--- src/rtl/seq_divider.sv ---
// -----------------------------------------------------------------------------
// seq_divider
//   Iterative unsigned N-bit restoring divider. One quotient bit is produced
//   per clock while in RUN; results are registered and presented with a
//   one-cycle done pulse. A zero divisor short-circuits straight to DONE with
//   quotient = all ones, remainder = dividend and div_by_zero set.
//
// Ports
//   clk          rising-edge clock
//   rst_n        asynchronous active-low reset
//   start        request, sampled only in IDLE
//   dividend     N-bit unsigned dividend, captured on accept
//   divisor      N-bit unsigned divisor, captured on accept
//   busy         high exactly while iterating (RUN)
//   done         one-cycle pulse, results valid while high
//   quotient     registered quotient
//   remainder    registered remainder
//   div_by_zero  registered flag, set when the captured divisor was zero
// -----------------------------------------------------------------------------
module seq_divider #(
    parameter int N = 16
) (
    input  logic         clk,
    input  logic         rst_n,
    input  logic         start,
    input  logic [N-1:0] dividend,
    input  logic [N-1:0] divisor,
    output logic         busy,
    output logic         done,
    output logic [N-1:0] quotient,
    output logic [N-1:0] remainder,
    output logic         div_by_zero
);

    localparam int CW = $clog2(N + 1);

    typedef enum logic [1:0] {
        IDLE = 2'd0,
        RUN  = 2'd1,
        DONE = 2'd2
    } state_e;

    state_e         state_q, state_d;

    // Working registers: dvd_q shifts dividend bits out of its MSB while
    // quotient bits enter at its LSB, so after N steps it holds the quotient.
    logic [N-1:0]   dvd_q;
    logic [N-1:0]   dvs_q;
    logic [N-1:0]   rem_q;
    logic [CW-1:0]  cnt_q;

    // Result registers, only written on the DONE entry edge.
    logic [N-1:0]   quot_q;
    logic [N-1:0]   rem_out_q;
    logic           dbz_q;

    // One restoring step.
    logic [N:0]     trial;
    logic [N-1:0]   shifted;
    logic           qbit;
    logic [N-1:0]   rem_step;
    logic [N-1:0]   quo_step;
    logic           last_iter;
    logic           accept;

    // -------------------------------------------------------------------------
    // State register
    // -------------------------------------------------------------------------
    always_ff @(posedge clk or negedge rst_n) begin
        if (!rst_n) begin
            state_q <= IDLE;
        end else begin
            state_q <= state_d;
        end
    end

    // -------------------------------------------------------------------------
    // Next-state logic
    // -------------------------------------------------------------------------
    always_comb begin
        state_d = state_q;
        unique case (state_q)
            IDLE: begin
                if (start) begin
                    state_d = (divisor == '0) ? DONE : RUN;
                end
            end
            RUN: begin
                if (last_iter) begin
                    state_d = DONE;
                end
            end
            DONE:    state_d = IDLE;
            default: state_d = IDLE;
        endcase
    end

    // -------------------------------------------------------------------------
    // Output decode
    // -------------------------------------------------------------------------
    always_comb begin
        busy = 1'b0;
        done = 1'b0;
        unique case (state_q)
            RUN:     busy = 1'b1;
            DONE:    done = 1'b1;
            default: ;
        endcase
    end

    // -------------------------------------------------------------------------
    // Datapath step
    // -------------------------------------------------------------------------
    always_comb begin
        accept    = (state_q == IDLE) && start;
        last_iter = (cnt_q == CW'(1));
        // Because rem_q < dvs_q, the shifted value is < 2*dvs_q, so the
        // (N+1)-bit difference has its MSB set exactly when it is negative.
        trial     = {rem_q, dvd_q[N-1]} - {1'b0, dvs_q};
        shifted   = {rem_q[N-2:0], dvd_q[N-1]};
        qbit      = ~trial[N];
        rem_step  = qbit ? trial[N-1:0] : shifted;
        quo_step  = {dvd_q[N-2:0], qbit};
    end

    always_ff @(posedge clk or negedge rst_n) begin
        if (!rst_n) begin
            dvd_q     <= '0;
            dvs_q     <= '0;
            rem_q     <= '0;
            cnt_q     <= '0;
            quot_q    <= '0;
            rem_out_q <= '0;
            dbz_q     <= 1'b0;
        end else if (accept) begin
            if (divisor == '0) begin
                quot_q    <= '1;
                rem_out_q <= dividend;
                dbz_q     <= 1'b1;
            end else begin
                dvd_q <= dividend;
                dvs_q <= divisor;
                rem_q <= '0;
                cnt_q <= CW'(N);
                dbz_q <= 1'b0;
            end
        end else if (state_q == RUN) begin
            dvd_q <= quo_step;
            rem_q <= rem_step;
            cnt_q <= cnt_q - CW'(1);
            if (last_iter) begin
                quot_q    <= quo_step;
                rem_out_q <= rem_step;
            end
        end
    end

    assign quotient    = quot_q;
    assign remainder   = rem_out_q;
    assign div_by_zero = dbz_q;

endmodule

--- config.mk ---
export PLATFORM = asap7
export DESIGN_NAME = seq_divider
export DESIGN_NICKNAME = d
export VERILOG_FILES = /design/src/rtl/seq_divider.sv
export SDC_FILE = /design/constraint.sdc
export NUM_CORES = 1
export LEC_CHECK = 0
export CORE_MARGIN = 1
export CORE_UTILIZATION = 46
export CORNER = BC
export CTS_BUF_LIST = BUFx8_ASAP7_75t_R BUFx16f_ASAP7_75t_R
export DETAILED_ROUTE_END_ITERATION = 10
export DONT_BUFFER_PORTS = 1
export GPL_TIMING_DRIVEN = 1
export PLACE_DENSITY_LB_ADDON = 0.3
export SLEW_MARGIN = 30
export SYNTH_ARGS = -nofsm -noshare
export SYNTH_HDL_FRONTEND = slang
export SYNTH_SLANG_ARGS = --single-unit
--- constraint.sdc ---
# times in ps, capacitances in fF
create_clock -name clk -period 310 [get_ports clk]
set_input_delay 62 -clock clk [delete_from_list [all_inputs] [get_ports clk]]
set_output_delay 62 -clock clk [all_outputs]
set_load 5 [all_outputs]
==> run summary, run 1 <==
clock buffer depth -> 2
die area -> 238.6 µm²
Worst Tran Pin Value -> 93.56 ps
Fill cells -> 896
fmax -> 3411 MHz
sequential share of the synthesized area -> 40.11%
Core Box Area -> 177.2 µm²
pin count of the biggest net entering global routing -> 89
drt drc -> 0
Required @ worst endpoint -> 338 ps
Num CTS Buffers -> 9
#FFs+latches synth -> 88
first-pass GRT wire length -> 2.850 mm
post-synthesis xor/xnor area fraction -> 5.083%
post-synthesis adder-cell area fraction -> 0.7187%
minimum clock period -> 293.2 ps
ant diodes -> 0
fin area -> 91.29 µm²
GPL Wtd Cong -> 0.6059
status -> finished, final reports clean
Slew Limit Headroom -> 70.76%
worst-path fanout max -> 11
Nets -> 701
Synth Instances -> 581
aggregate global-route resource usage -> 9.344%
post-synthesis simple-gate area fraction -> 19.35%
Top Usage Layer GRT -> M2
WS Path Type -> register to register
initial core utilization -> 46.95%
mean area per synthesized cell -> 0.1432 µm²
via count -> 5884
M4 Use GR -> 3.929%
Placement Rows -> 49
clock slew at reported path FFs -> 16 ps
clk_skew -> 3.343 ps
drt wl/cell -> 2.374 µm
Top Ports -> 70
CP Capture Type -> register
routed wire length -> 1.823 mm
H-tree lvl count -> 3
Worst Path Arrival -> 321 ps
asr flop ratio synth -> 100.0%
Initial DRC Count -> 157
Die Span X -> 15.45 µm
port bufs -> 0
Via density -> 7.661
vias in the first global route -> 5308
final hold vios -> 0
share of cells above drive strength 1 -> 27.91%
area growth from synthesis to layout -> 9.746%
yosys warns -> 1
die height -> 15.45 µm
Post-Syn Area -> 83.18 µm²
period utilization -> 94.57%
Root Driver -> BUFx8
predominant post-synthesis flop cell -> DFFASRHQNx1
GR Util M3 -> 17.94%
global routing usage on M2 -> 22.15%
CTS tree -> done
Routed Antenna Nets -> 0
Sink Count -> 88
Min-Delay Path Class -> primary input to asynchronous set/reset pin
first-pass detailed-route iteration total -> 4
dpl cell area -> 88.65 µm²
RSZ-0062 raised after global routing -> no
main combinational cell family by area after synthesis -> compound AO/OA/AOI/OAI gates
area fraction in compound gates after synthesis -> 28.17%
endpoints failing setup -> 0
worst skew pair latency -> 43 ps
Max-Cap Viols -> 0
total negative slack -> 0 ps
CP Launch Type -> register
Max Slew Vio Count -> 0
grt ovf -> 0
dpl hpwl -> 1.421 mm
Distinct cells, synth -> 44
[per-stage QoR]
stage	utilization (%)	setup slack, ps	hold WS (ps)	cells
detailed placement	50.03	23.99	38.94	750
CTS	51.44	19.43	0.6805	766
global route	51.52	6.943	0.1302	768
finish	51.52	16.83	5.822	768
floorplan	-	20.43	37.24	668
global placement	50.03	29.00	39.04	750
[synth_stat cells (14+ instances only)]
cell,instances,share of area [%]
DFFASRHQNx1,88,40
INVx1,62,3.3
NAND2x1,59,6.2
OA21x2,37,4.5
AND3x1,32,3.4
AND2x2,29,3.0
AO21x1,28,2.9
AOI21x1,27,3.8
BUFx2,26,2.3
AOI22x1,24,4.2
OA211x2,23,3.2
OR3x1,14,1.5
XNOR2x2,14,2.7
[registers in the layout, summed over array words and instances (netlist names)]
name / flops
quotient: 16
state_q: 2
cnt_q: 5
remainder: 16
rem_q: 16
dvs_q: 16
dvd_q: 16
div_by_zero: 1
[final timing paths]
path                              start            to  slack [ps]  depth (start not counted)
hold reg to reg            remainder[4]  remainder[4]          39                          1
min in group clk             divisor[3]      dvs_q[3]          21                          1
setup / recovery               dvs_q[0]  remainder[9]          17                         10
setup reg to reg               dvs_q[0]  remainder[9]          17                         10
hold / removal                    rst_n   quotient[6]           6                          0
max in group asynchronous         rst_n      cnt_q[2]         275                          1
[worst max-delay path: stages, from the launching register on]
cell and delay [ps]:
DFFASRHQNx1 45, INVx1 10, AND2x2 20, FAx1 23
AO21x1 25, AO21x1 22, AOI21x1 22, OA211x2 32
AO21x2 29, AO22x1 28, OA22x2 18
[per-layer routing]
layer	routed length, µm	up-vias	share of wire, %
M7	0	-	0
M6	0	0	0
M5	32	0	1.8
M4	234	36	13
M3	867	409	48
M2	689	3330	38
M1	-	2109	-
[cells in the final DEF (no fill, tap or decap), types with 3 or more instances in the layout]
| cell type | count |
|---|---|
| AND2x2 | 29 |
| AND3x1 | 32 |
| AND4x1 | 4 |
| AO211x2 | 5 |
| AO21x1 | 28 |
| AO22x1 | 13 |
| AO22x2 | 5 |
| AO32x1 | 4 |
| AOI211x1 | 4 |
| AOI21x1 | 27 |
| AOI22x1 | 24 |
| BUFx3 | 15 |
| BUFx8 | 10 |
| DFFASRHQNx1 | 88 |
| INVx1 | 63 |
| MAJx2 | 3 |
| NAND2x1 | 59 |
| NOR2x1 | 12 |
| OA211x2 | 23 |
| OA21x2 | 37 |
| OA22x2 | 7 |
| OA31x2 | 3 |
| OA33x2 | 3 |
| OR2x2 | 10 |
| OR3x1 | 14 |
| OR4x1 | 9 |
| TIEHIx1 | 88 |
| XNOR2x1 | 4 |
| XNOR2x2 | 14 |
| XOR2x2 | 8 |
[repair_timing]
action | in CTS | in global routing
endpoints found under the hold margin | 0 | 2
gates resized for setup | 0 | 0
hold buffers | 0 | 2
setup buffers | 0 | 0
[cell families (layout without fill, tap and decap cells)]
kind of cell               count (synthesis)  in the layout
DFF                                       88             88
and+or+nand+nor                          177            177
adders and majority gates                  4              4
xor gates and xnor gates                  26             26
other                                      1             88
buffers and inverters                     95             97
AOI/OAI and AO/OA                        190            190
[cell type report]
cell class | count | area [µm²] | area share (%)
clock buffers | 10 | 1.750 | 1.917
multi-input cells | 397 | 44.35 | 48.59
inverters | 63 | 2.770 | 3.035
well taps | 98 | 2.858 | 3.130
flip-flops and latches | 88 | 33.36 | 36.54
tie cells | 88 | 3.849 | 4.217
repair buffers | 18 | 1.604 | 1.757
clock inverters | 6 | 0.7436 | 0.8146
Power of run 1 is left out: the tool's default activity adds up to more than one toggle a clock period on the data nets, which glitch-free logic cannot reach.
==> inputs of run 2 (changes only) <==
--- a/config.mk
+++ b/config.mk
@@ -8,7 +8,6 @@
 export CORE_MARGIN = 1
 export CORE_UTILIZATION = 46
 export CORNER = BC
-export CTS_BUF_LIST = BUFx8_ASAP7_75t_R BUFx16f_ASAP7_75t_R
 export DETAILED_ROUTE_END_ITERATION = 10
 export DONT_BUFFER_PORTS = 1
 export GPL_TIMING_DRIVEN = 1
==> run summary, run 2 (synthesized netlist as in run 1, its figures left out) <==
status -> finished, final reports clean
Top Ports -> 70 (unchanged)
Core Box Area -> 177.2 µm² (unchanged)
Crit path buffers/inverters -> 1 (unchanged)
RSZ-0062 raised after global routing -> no
share of cells above drive strength 1 -> 28.06% (+0.15 points)
die height -> 15.45 µm (unchanged)
grt ovf -> 0 (unchanged)
H-tree lvl count -> 3 (unchanged)
routed length on M3 -> 883 µm (+1.8%)
switch share -> 44.96%
Worst R2R Setup Slack -> 15 ps (about the same)
CP max stage delay -> 46 ps (+2 ps)
clock slew at reported path FFs -> 21 ps (+6 ps)
setup ws final -> 15.40 ps (-1.432 ps)
fmax -> 3394 MHz (-0.49%)
die area -> 238.6 µm² (unchanged)
DRT M2 WL -> 702 µm (+1.9%)
worst-path fanout max -> 11 (unchanged)
P_int -> 2.032 mW
total negative slack -> 0 ps (unchanged)
Clock power frac -> 7.6%
GPL Wtd Cong -> 0.6059 (unchanged)
worst skew pair latency -> 50 ps (+7 ps)
routed wire length -> 1.840 mm (+0.93%)
leakage -> 45.42 nW
sw power -> 1.660 mW
drt wl/cell -> 2.396 µm (+0.93%)
Num CTS Buffers -> 9 (unchanged)
CP top delay family -> compound AO/OA/AOI/OAI gates
CTS tree -> done
Crit path top cell by count -> AO21x1
Sink Count -> 88 (unchanged)
pin count of the biggest net entering global routing -> 88 (-1.1%)
clock buffer depth -> 2 (unchanged)
Slew Limit Headroom -> 59.21% (-12 points)
Min-Delay Path Class -> primary input to asynchronous set/reset pin
via count -> 5862 (-0.37%)
Max Slew Vio Count -> 0 (unchanged)
Power Dens Cells -> 40610 nW/µm²
Top Layer Used -> M5
aggregate global-route resource usage -> 9.428% (+0.084 points)
endpoints failing setup -> 0 (unchanged)
Placement Rows -> 49 (unchanged)
combinational share of power -> 64.8%
CP Launch Type -> register
Worst Path Arrival -> 331 ps (+10 ps)
drt drc -> 0 (unchanged)
final hold vios -> 0 (unchanged)
Via density -> 7.633 (-0.37%)
Max-Cap Viols -> 0 (unchanged)
Fill cells -> 899 (+0.33%)
ant diodes -> 0 (unchanged)
Tot Pwr -> 3.693 mW
WS Path Type -> register to register
setup slack at placement -> 23.99 ps (unchanged)
dpl hpwl -> 1.421 mm (unchanged)
Required @ worst endpoint -> 347 ps (+9 ps)
Worst Tran Pin Value -> 130.5 ps (+36.97 ps)
sequential power share -> 27.5%
Root Driver -> BUFx4
Initial DRC Count -> 176 (+12%)
first-pass detailed-route iteration total -> 4 (unchanged)
Routed Antenna Nets -> 0 (unchanged)
period utilization -> 95.03% (+0.46 points)
minimum clock period -> 294.6 ps (+1.432 ps)
most frequent cells in the layout -> DFFASRHQNx1, TIEHIx1, INVx1, NAND2x1, OA21x2
M4 WL post-DR -> 221 µm (-5.6%)
port bufs -> 0 (unchanged)
first-pass GRT wire length -> 2.871 mm (+0.74%)
Die Span X -> 15.45 µm (unchanged)
# Post-CTS Setup Buffers -> 0 (unchanged)
vias in the first global route -> 5299 (-0.17%)
crit-path cells -> INVx1 -> AND2x2 -> FAx1 -> AO21x1 -> AO21x1 -> AOI21x1 -> OA211x2 -> AO21x2 -> AO22x1 -> OA22x2
CP Capture Type -> register
slowest stage cell, crit path -> DFFASRHQNx1
initial core utilization -> 46.95% (unchanged)
Peak VDD IR -> 8.401 mV
clk_skew -> 3.854 ps (+0.5112 ps)
area growth from synthesis to layout -> 9.325%
Nets -> 701 (unchanged)
WHS -> 4.359 ps (-1.464 ps)
[run 2: area by class of cell]
| type | instances | area (µm²) | share of cell area [%] |
|---|---|---|---|
| timing repair buffer | 18 | 1.706 | 1.876 |
| tie | 88 | 3.849 | 4.233 |
| tap | 98 | 2.858 | 3.143 |
| sequential | 88 | 33.36 | 36.68 |
| inverter | 63 | 2.770 | 3.046 |
| clock inverter | 4 | 0.6415 | 0.7055 |
| clock buffer | 12 | 1.400 | 1.539 |
| multi-input combinational | 397 | 44.35 | 48.77 |
[run 2: final timing paths]
path	start	end	cells past startpoint
worst max-delay path	dvs_q[0]	remainder[9]	10
worst min-delay path	rst_n	dvs_q[2]	1
worst max register to register	dvs_q[0]	remainder[9]	10
worst min register to register	quotient[0]	quotient[0]	1
max in group asynchronous	rst_n	dvs_q[6]	1
min in group clk	divisor[3]	dvs_q[3]	1
[run 2: power groups by stage]
| stage | clock (mW) | sequential, mW | combinational [mW] |
|---|---|---|---|
| global route | 0.295 | 1.03 | 2.49 |
| finish | 0.281 | 1.02 | 2.39 |
| detailed placement | 0 | 1.03 | 2.38 |
| CTS | 0.284 | 1.01 | 2.39 |
| floorplan | 0 | 0.985 | 2.20 |
| global placement | 0 | 1.03 | 2.35 |
[run 2: timing repair]
item,CTS,global route
endpoints found under the setup margin,0,0
endpoints found under the hold margin,87,0
hold buffers,2,0
[run 2: stage by stage]
| stage | instance area, µm² | cells | util [%] |
|---|---|---|---|
| finish | 90.94 | 768 | 51.32 |
| CTS | 90.94 | 768 | 51.32 |
| global route | 90.94 | 768 | 51.32 |
| global placement | 88.65 | 750 | 50.03 |
| detailed placement | 88.65 | 750 | 50.03 |
| floorplan | 86.98 | 668 | - |
[run 2: worst reg2reg max path, delay by kind of cell, from the launching register on]
family                     cells  stage delay (ps)
DFF                            1               46
and+or+nand+nor                1               20
adders and majority gates      1               23
buffers and inverters          1               11
AOI/OAI and AO/OA              7              181
[run 2: layer usage]
metal	up-vias	track usage, %
M7	-	0
M6	0	0
M5	0	1.677
M4	30	3.750
M3	371	18.23
M2	3352	22.49
M1	2109	-
Power figures use the tool's default switching activity.
==> inputs of run 3 (changes only) <==
--- a/config.mk
+++ b/config.mk
@@ -5,11 +5,11 @@
 export SDC_FILE = /design/constraint.sdc
 export NUM_CORES = 1
 export LEC_CHECK = 0
+export BUFFER_PORTS_ARGS = -buffer_cell BUFx2_ASAP7_75t_R
 export CORE_MARGIN = 1
 export CORE_UTILIZATION = 46
 export CORNER = BC
 export DETAILED_ROUTE_END_ITERATION = 10
-export DONT_BUFFER_PORTS = 1
 export GPL_TIMING_DRIVEN = 1
 export PLACE_DENSITY_LB_ADDON = 0.3
 export SLEW_MARGIN = 30
==> run summary, run 3 (synthesized netlist as in run 1, its figures left out) <==
Placement Rows -> 49 (unchanged)
drt wl/cell -> 2.281 µm (-4.8%)
clk_skew -> 4.149 ps (+0.2950 ps)
Max Slew Vio Count -> 0 (unchanged)
total negative slack -> 0 ps (unchanged)
crit-path cells -> INVx1 -> AND2x2 -> FAx1 -> AO21x1 -> AO21x1 -> AOI21x1 -> OA211x2 -> AO21x2 -> AO22x1 -> OA22x2
status -> finished, final reports clean
worst-path fanout max -> 11 (unchanged)
R2R Path End -> remainder[9]
Max-Cap Viols -> 0 (unchanged)
Via density -> 7.456 (-2.3%)
Slew Limit Headroom -> 65.11% (+5.9 points)
Clock power frac -> 7.0% (-0.6 points)
CTS tree -> done
Crit path buffers/inverters -> 1 (unchanged)
CP max stage delay -> 53 ps (+7 ps)
combinational share of power -> 65.6% (+0.8 points)
share of cells above drive strength 1 -> 34.42% (+6.4 points)
Required @ worst endpoint -> 347 ps (about the same)
via count -> 6211 (+6.0%)
endpoints failing setup -> 0 (unchanged)
die area -> 238.6 µm² (unchanged)
clock slew at reported path FFs -> 22 ps (about the same)
routed wire length -> 1.900 mm (+3.3%)
Tot Pwr -> 3.764 mW (+1.9%)
worst skew pair latency -> 50 ps (about the same)
sw power -> 1.684 mW (+1.4%)
first-pass GRT wire length -> 2.919 mm (+1.7%)
P_int -> 2.081 mW (+2.4%)
RSZ-0062 raised after global routing -> no
Worst R2R Setup Slack -> 10 ps (-5 ps)
Crit path top cell by count -> AO21x1
clock buffer depth -> 2 (unchanged)
Nets -> 766 (+9.3%)
H-tree lvl count -> 3 (unchanged)
Root Driver -> BUFx4
Power Dens Cells -> 39480 nW/µm² (-2.8%)
Top Ports -> 70 (unchanged)
worst r2r src -> dvs_q[0]
dpl hpwl -> 1.492 mm (+5.0%)
Worst Tran Pin Value -> 111.6 ps (-18.88 ps)
minimum clock period -> 299.9 ps (+5.251 ps)
Inst Count DP -> 817 (+8.9%)
switch share -> 44.73% (-0.23 points)
Min-Delay Path Class -> primary input to asynchronous set/reset pin
Initial DRC Count -> 173 (-1.7%)
first-pass detailed-route iteration total -> 5 (+1)
drt drc -> 0 (unchanged)
pin count of the biggest net entering global routing -> 44 (-50%)
Worst Path Arrival -> 337 ps (+6 ps)
CP Launch Type -> register
final hold vios -> 0 (unchanged)
Sink Count -> 88 (unchanged)
CP Capture Type -> register
sequential power share -> 27.4% (about the same)
slowest stage cell, crit path -> DFFASRHQNx1
post-CTS sizing -> 0
setup ws final -> 10.15 ps (-5.251 ps)
R2R depth -> 10 (unchanged)
Finished Layout Cells -> 833 (+8.5%)
port bufs -> 69 (+69)
Peak VDD IR -> 8.401 mV (about the same)
Die Span X -> 15.45 µm (unchanged)
GPL Wtd Cong -> 0.6049 (-0.17%)
setup slack at placement -> 18.68 ps (-5.303 ps)
fmax -> 3335 MHz (-1.8%)
# Post-CTS Setup Buffers -> 0 (unchanged)
WS Path Type -> register to register
vias in the first global route -> 5503 (+3.8%)
die height -> 15.45 µm (unchanged)
grt ovf -> 0 (unchanged)
area growth from synthesis to layout -> 14.64%
most frequent cells in the layout -> DFFASRHQNx1, TIEHIx1, BUFx2, INVx1, NAND2x1
initial core utilization -> 46.95% (unchanged)
period utilization -> 96.73% (+1.7 points)
leakage -> 47.96 nW (+5.6%)
Routed Antenna Nets -> 0 (unchanged)
CP top delay family -> compound AO/OA/AOI/OAI gates
Core Box Area -> 177.2 µm² (unchanged)
cts hold-fix bufs -> 0 (-2)
aggregate global-route resource usage -> 9.601% (+0.17 points)
Num CTS Buffers -> 9 (unchanged)
ant diodes -> 0 (unchanged)
[run 3: cell count changes in the layout (fill, tap and decap cells not counted), sizes merged]
cell and change:
BUF +64, INV +1
[run 3: cell type report]
type                    count  area (µm²)
fillers                   966       81.82
tie cells                  88       3.849
multi-input cells         397       44.35
well taps                  98       2.858
repair buffers             83       6.313
clock buffers              11       1.166
clock inverters             5      0.6853
inverters                  63       2.770
flip-flops and latches     88       33.36
[run 3: layer usage]
metal / vias to the layer above / track usage (%) / routed length [µm]
M7: - / 0 / 0
M6: 0 / 0 / 0
M5: 0 / 2.033 / 32
M4: 35 / 2.185 / 224
M3: 463 / 19.07 / 922
M2: 3474 / 23.51 / 721
M1: 2239 / - / -
[run 3: metrics by stage]
stage | hold slack (ps) | cell area (µm²) | utilization [%]
after floorplan | 37.24 | 86.98 | -
after global placement | 39.58 | 93.50 | 52.77
after detailed placement | 39.88 | 93.50 | 52.77
after CTS | 13.40 | 95.35 | 53.82
after global routing | 11.51 | 95.35 | 53.82
final | 13.47 | 95.35 | 53.82
[run 3: worst max path at each step]
stage              from            end  depth (start not counted)
2_1_floorplan  dvs_q[0]   remainder[9]                         13
3_3_place_gp   dvs_q[0]  remainder[15]                         10
3_5_place_dp   dvs_q[0]   remainder[9]                         10
4_1_cts        dvs_q[0]   remainder[9]                         10
5_1_grt        dvs_q[0]   remainder[9]                         10
6_report       dvs_q[0]   remainder[9]                         10
[run 3: worst reg2reg max path, stage by stage (launching register included)]
cell	delay [ps]
DFFASRHQNx1	53
INVx1	12
AND2x2	21
FAx1	25
AO21x1	25
AO21x1	22
AOI21x1	22
OA211x2	32
AO21x2	28
AO22x1	31
OA22x2	18
[run 3: power groups by stage]
stage               combinational [mW]  sequential, mW  clock, mW
global route                      2.56            1.05      0.277
floorplan                         2.20           0.985          0
finish                            2.47            1.03      0.263
global placement                  2.43            1.04          0
detailed placement                2.46            1.04          0
CTS                               2.46            1.03      0.265
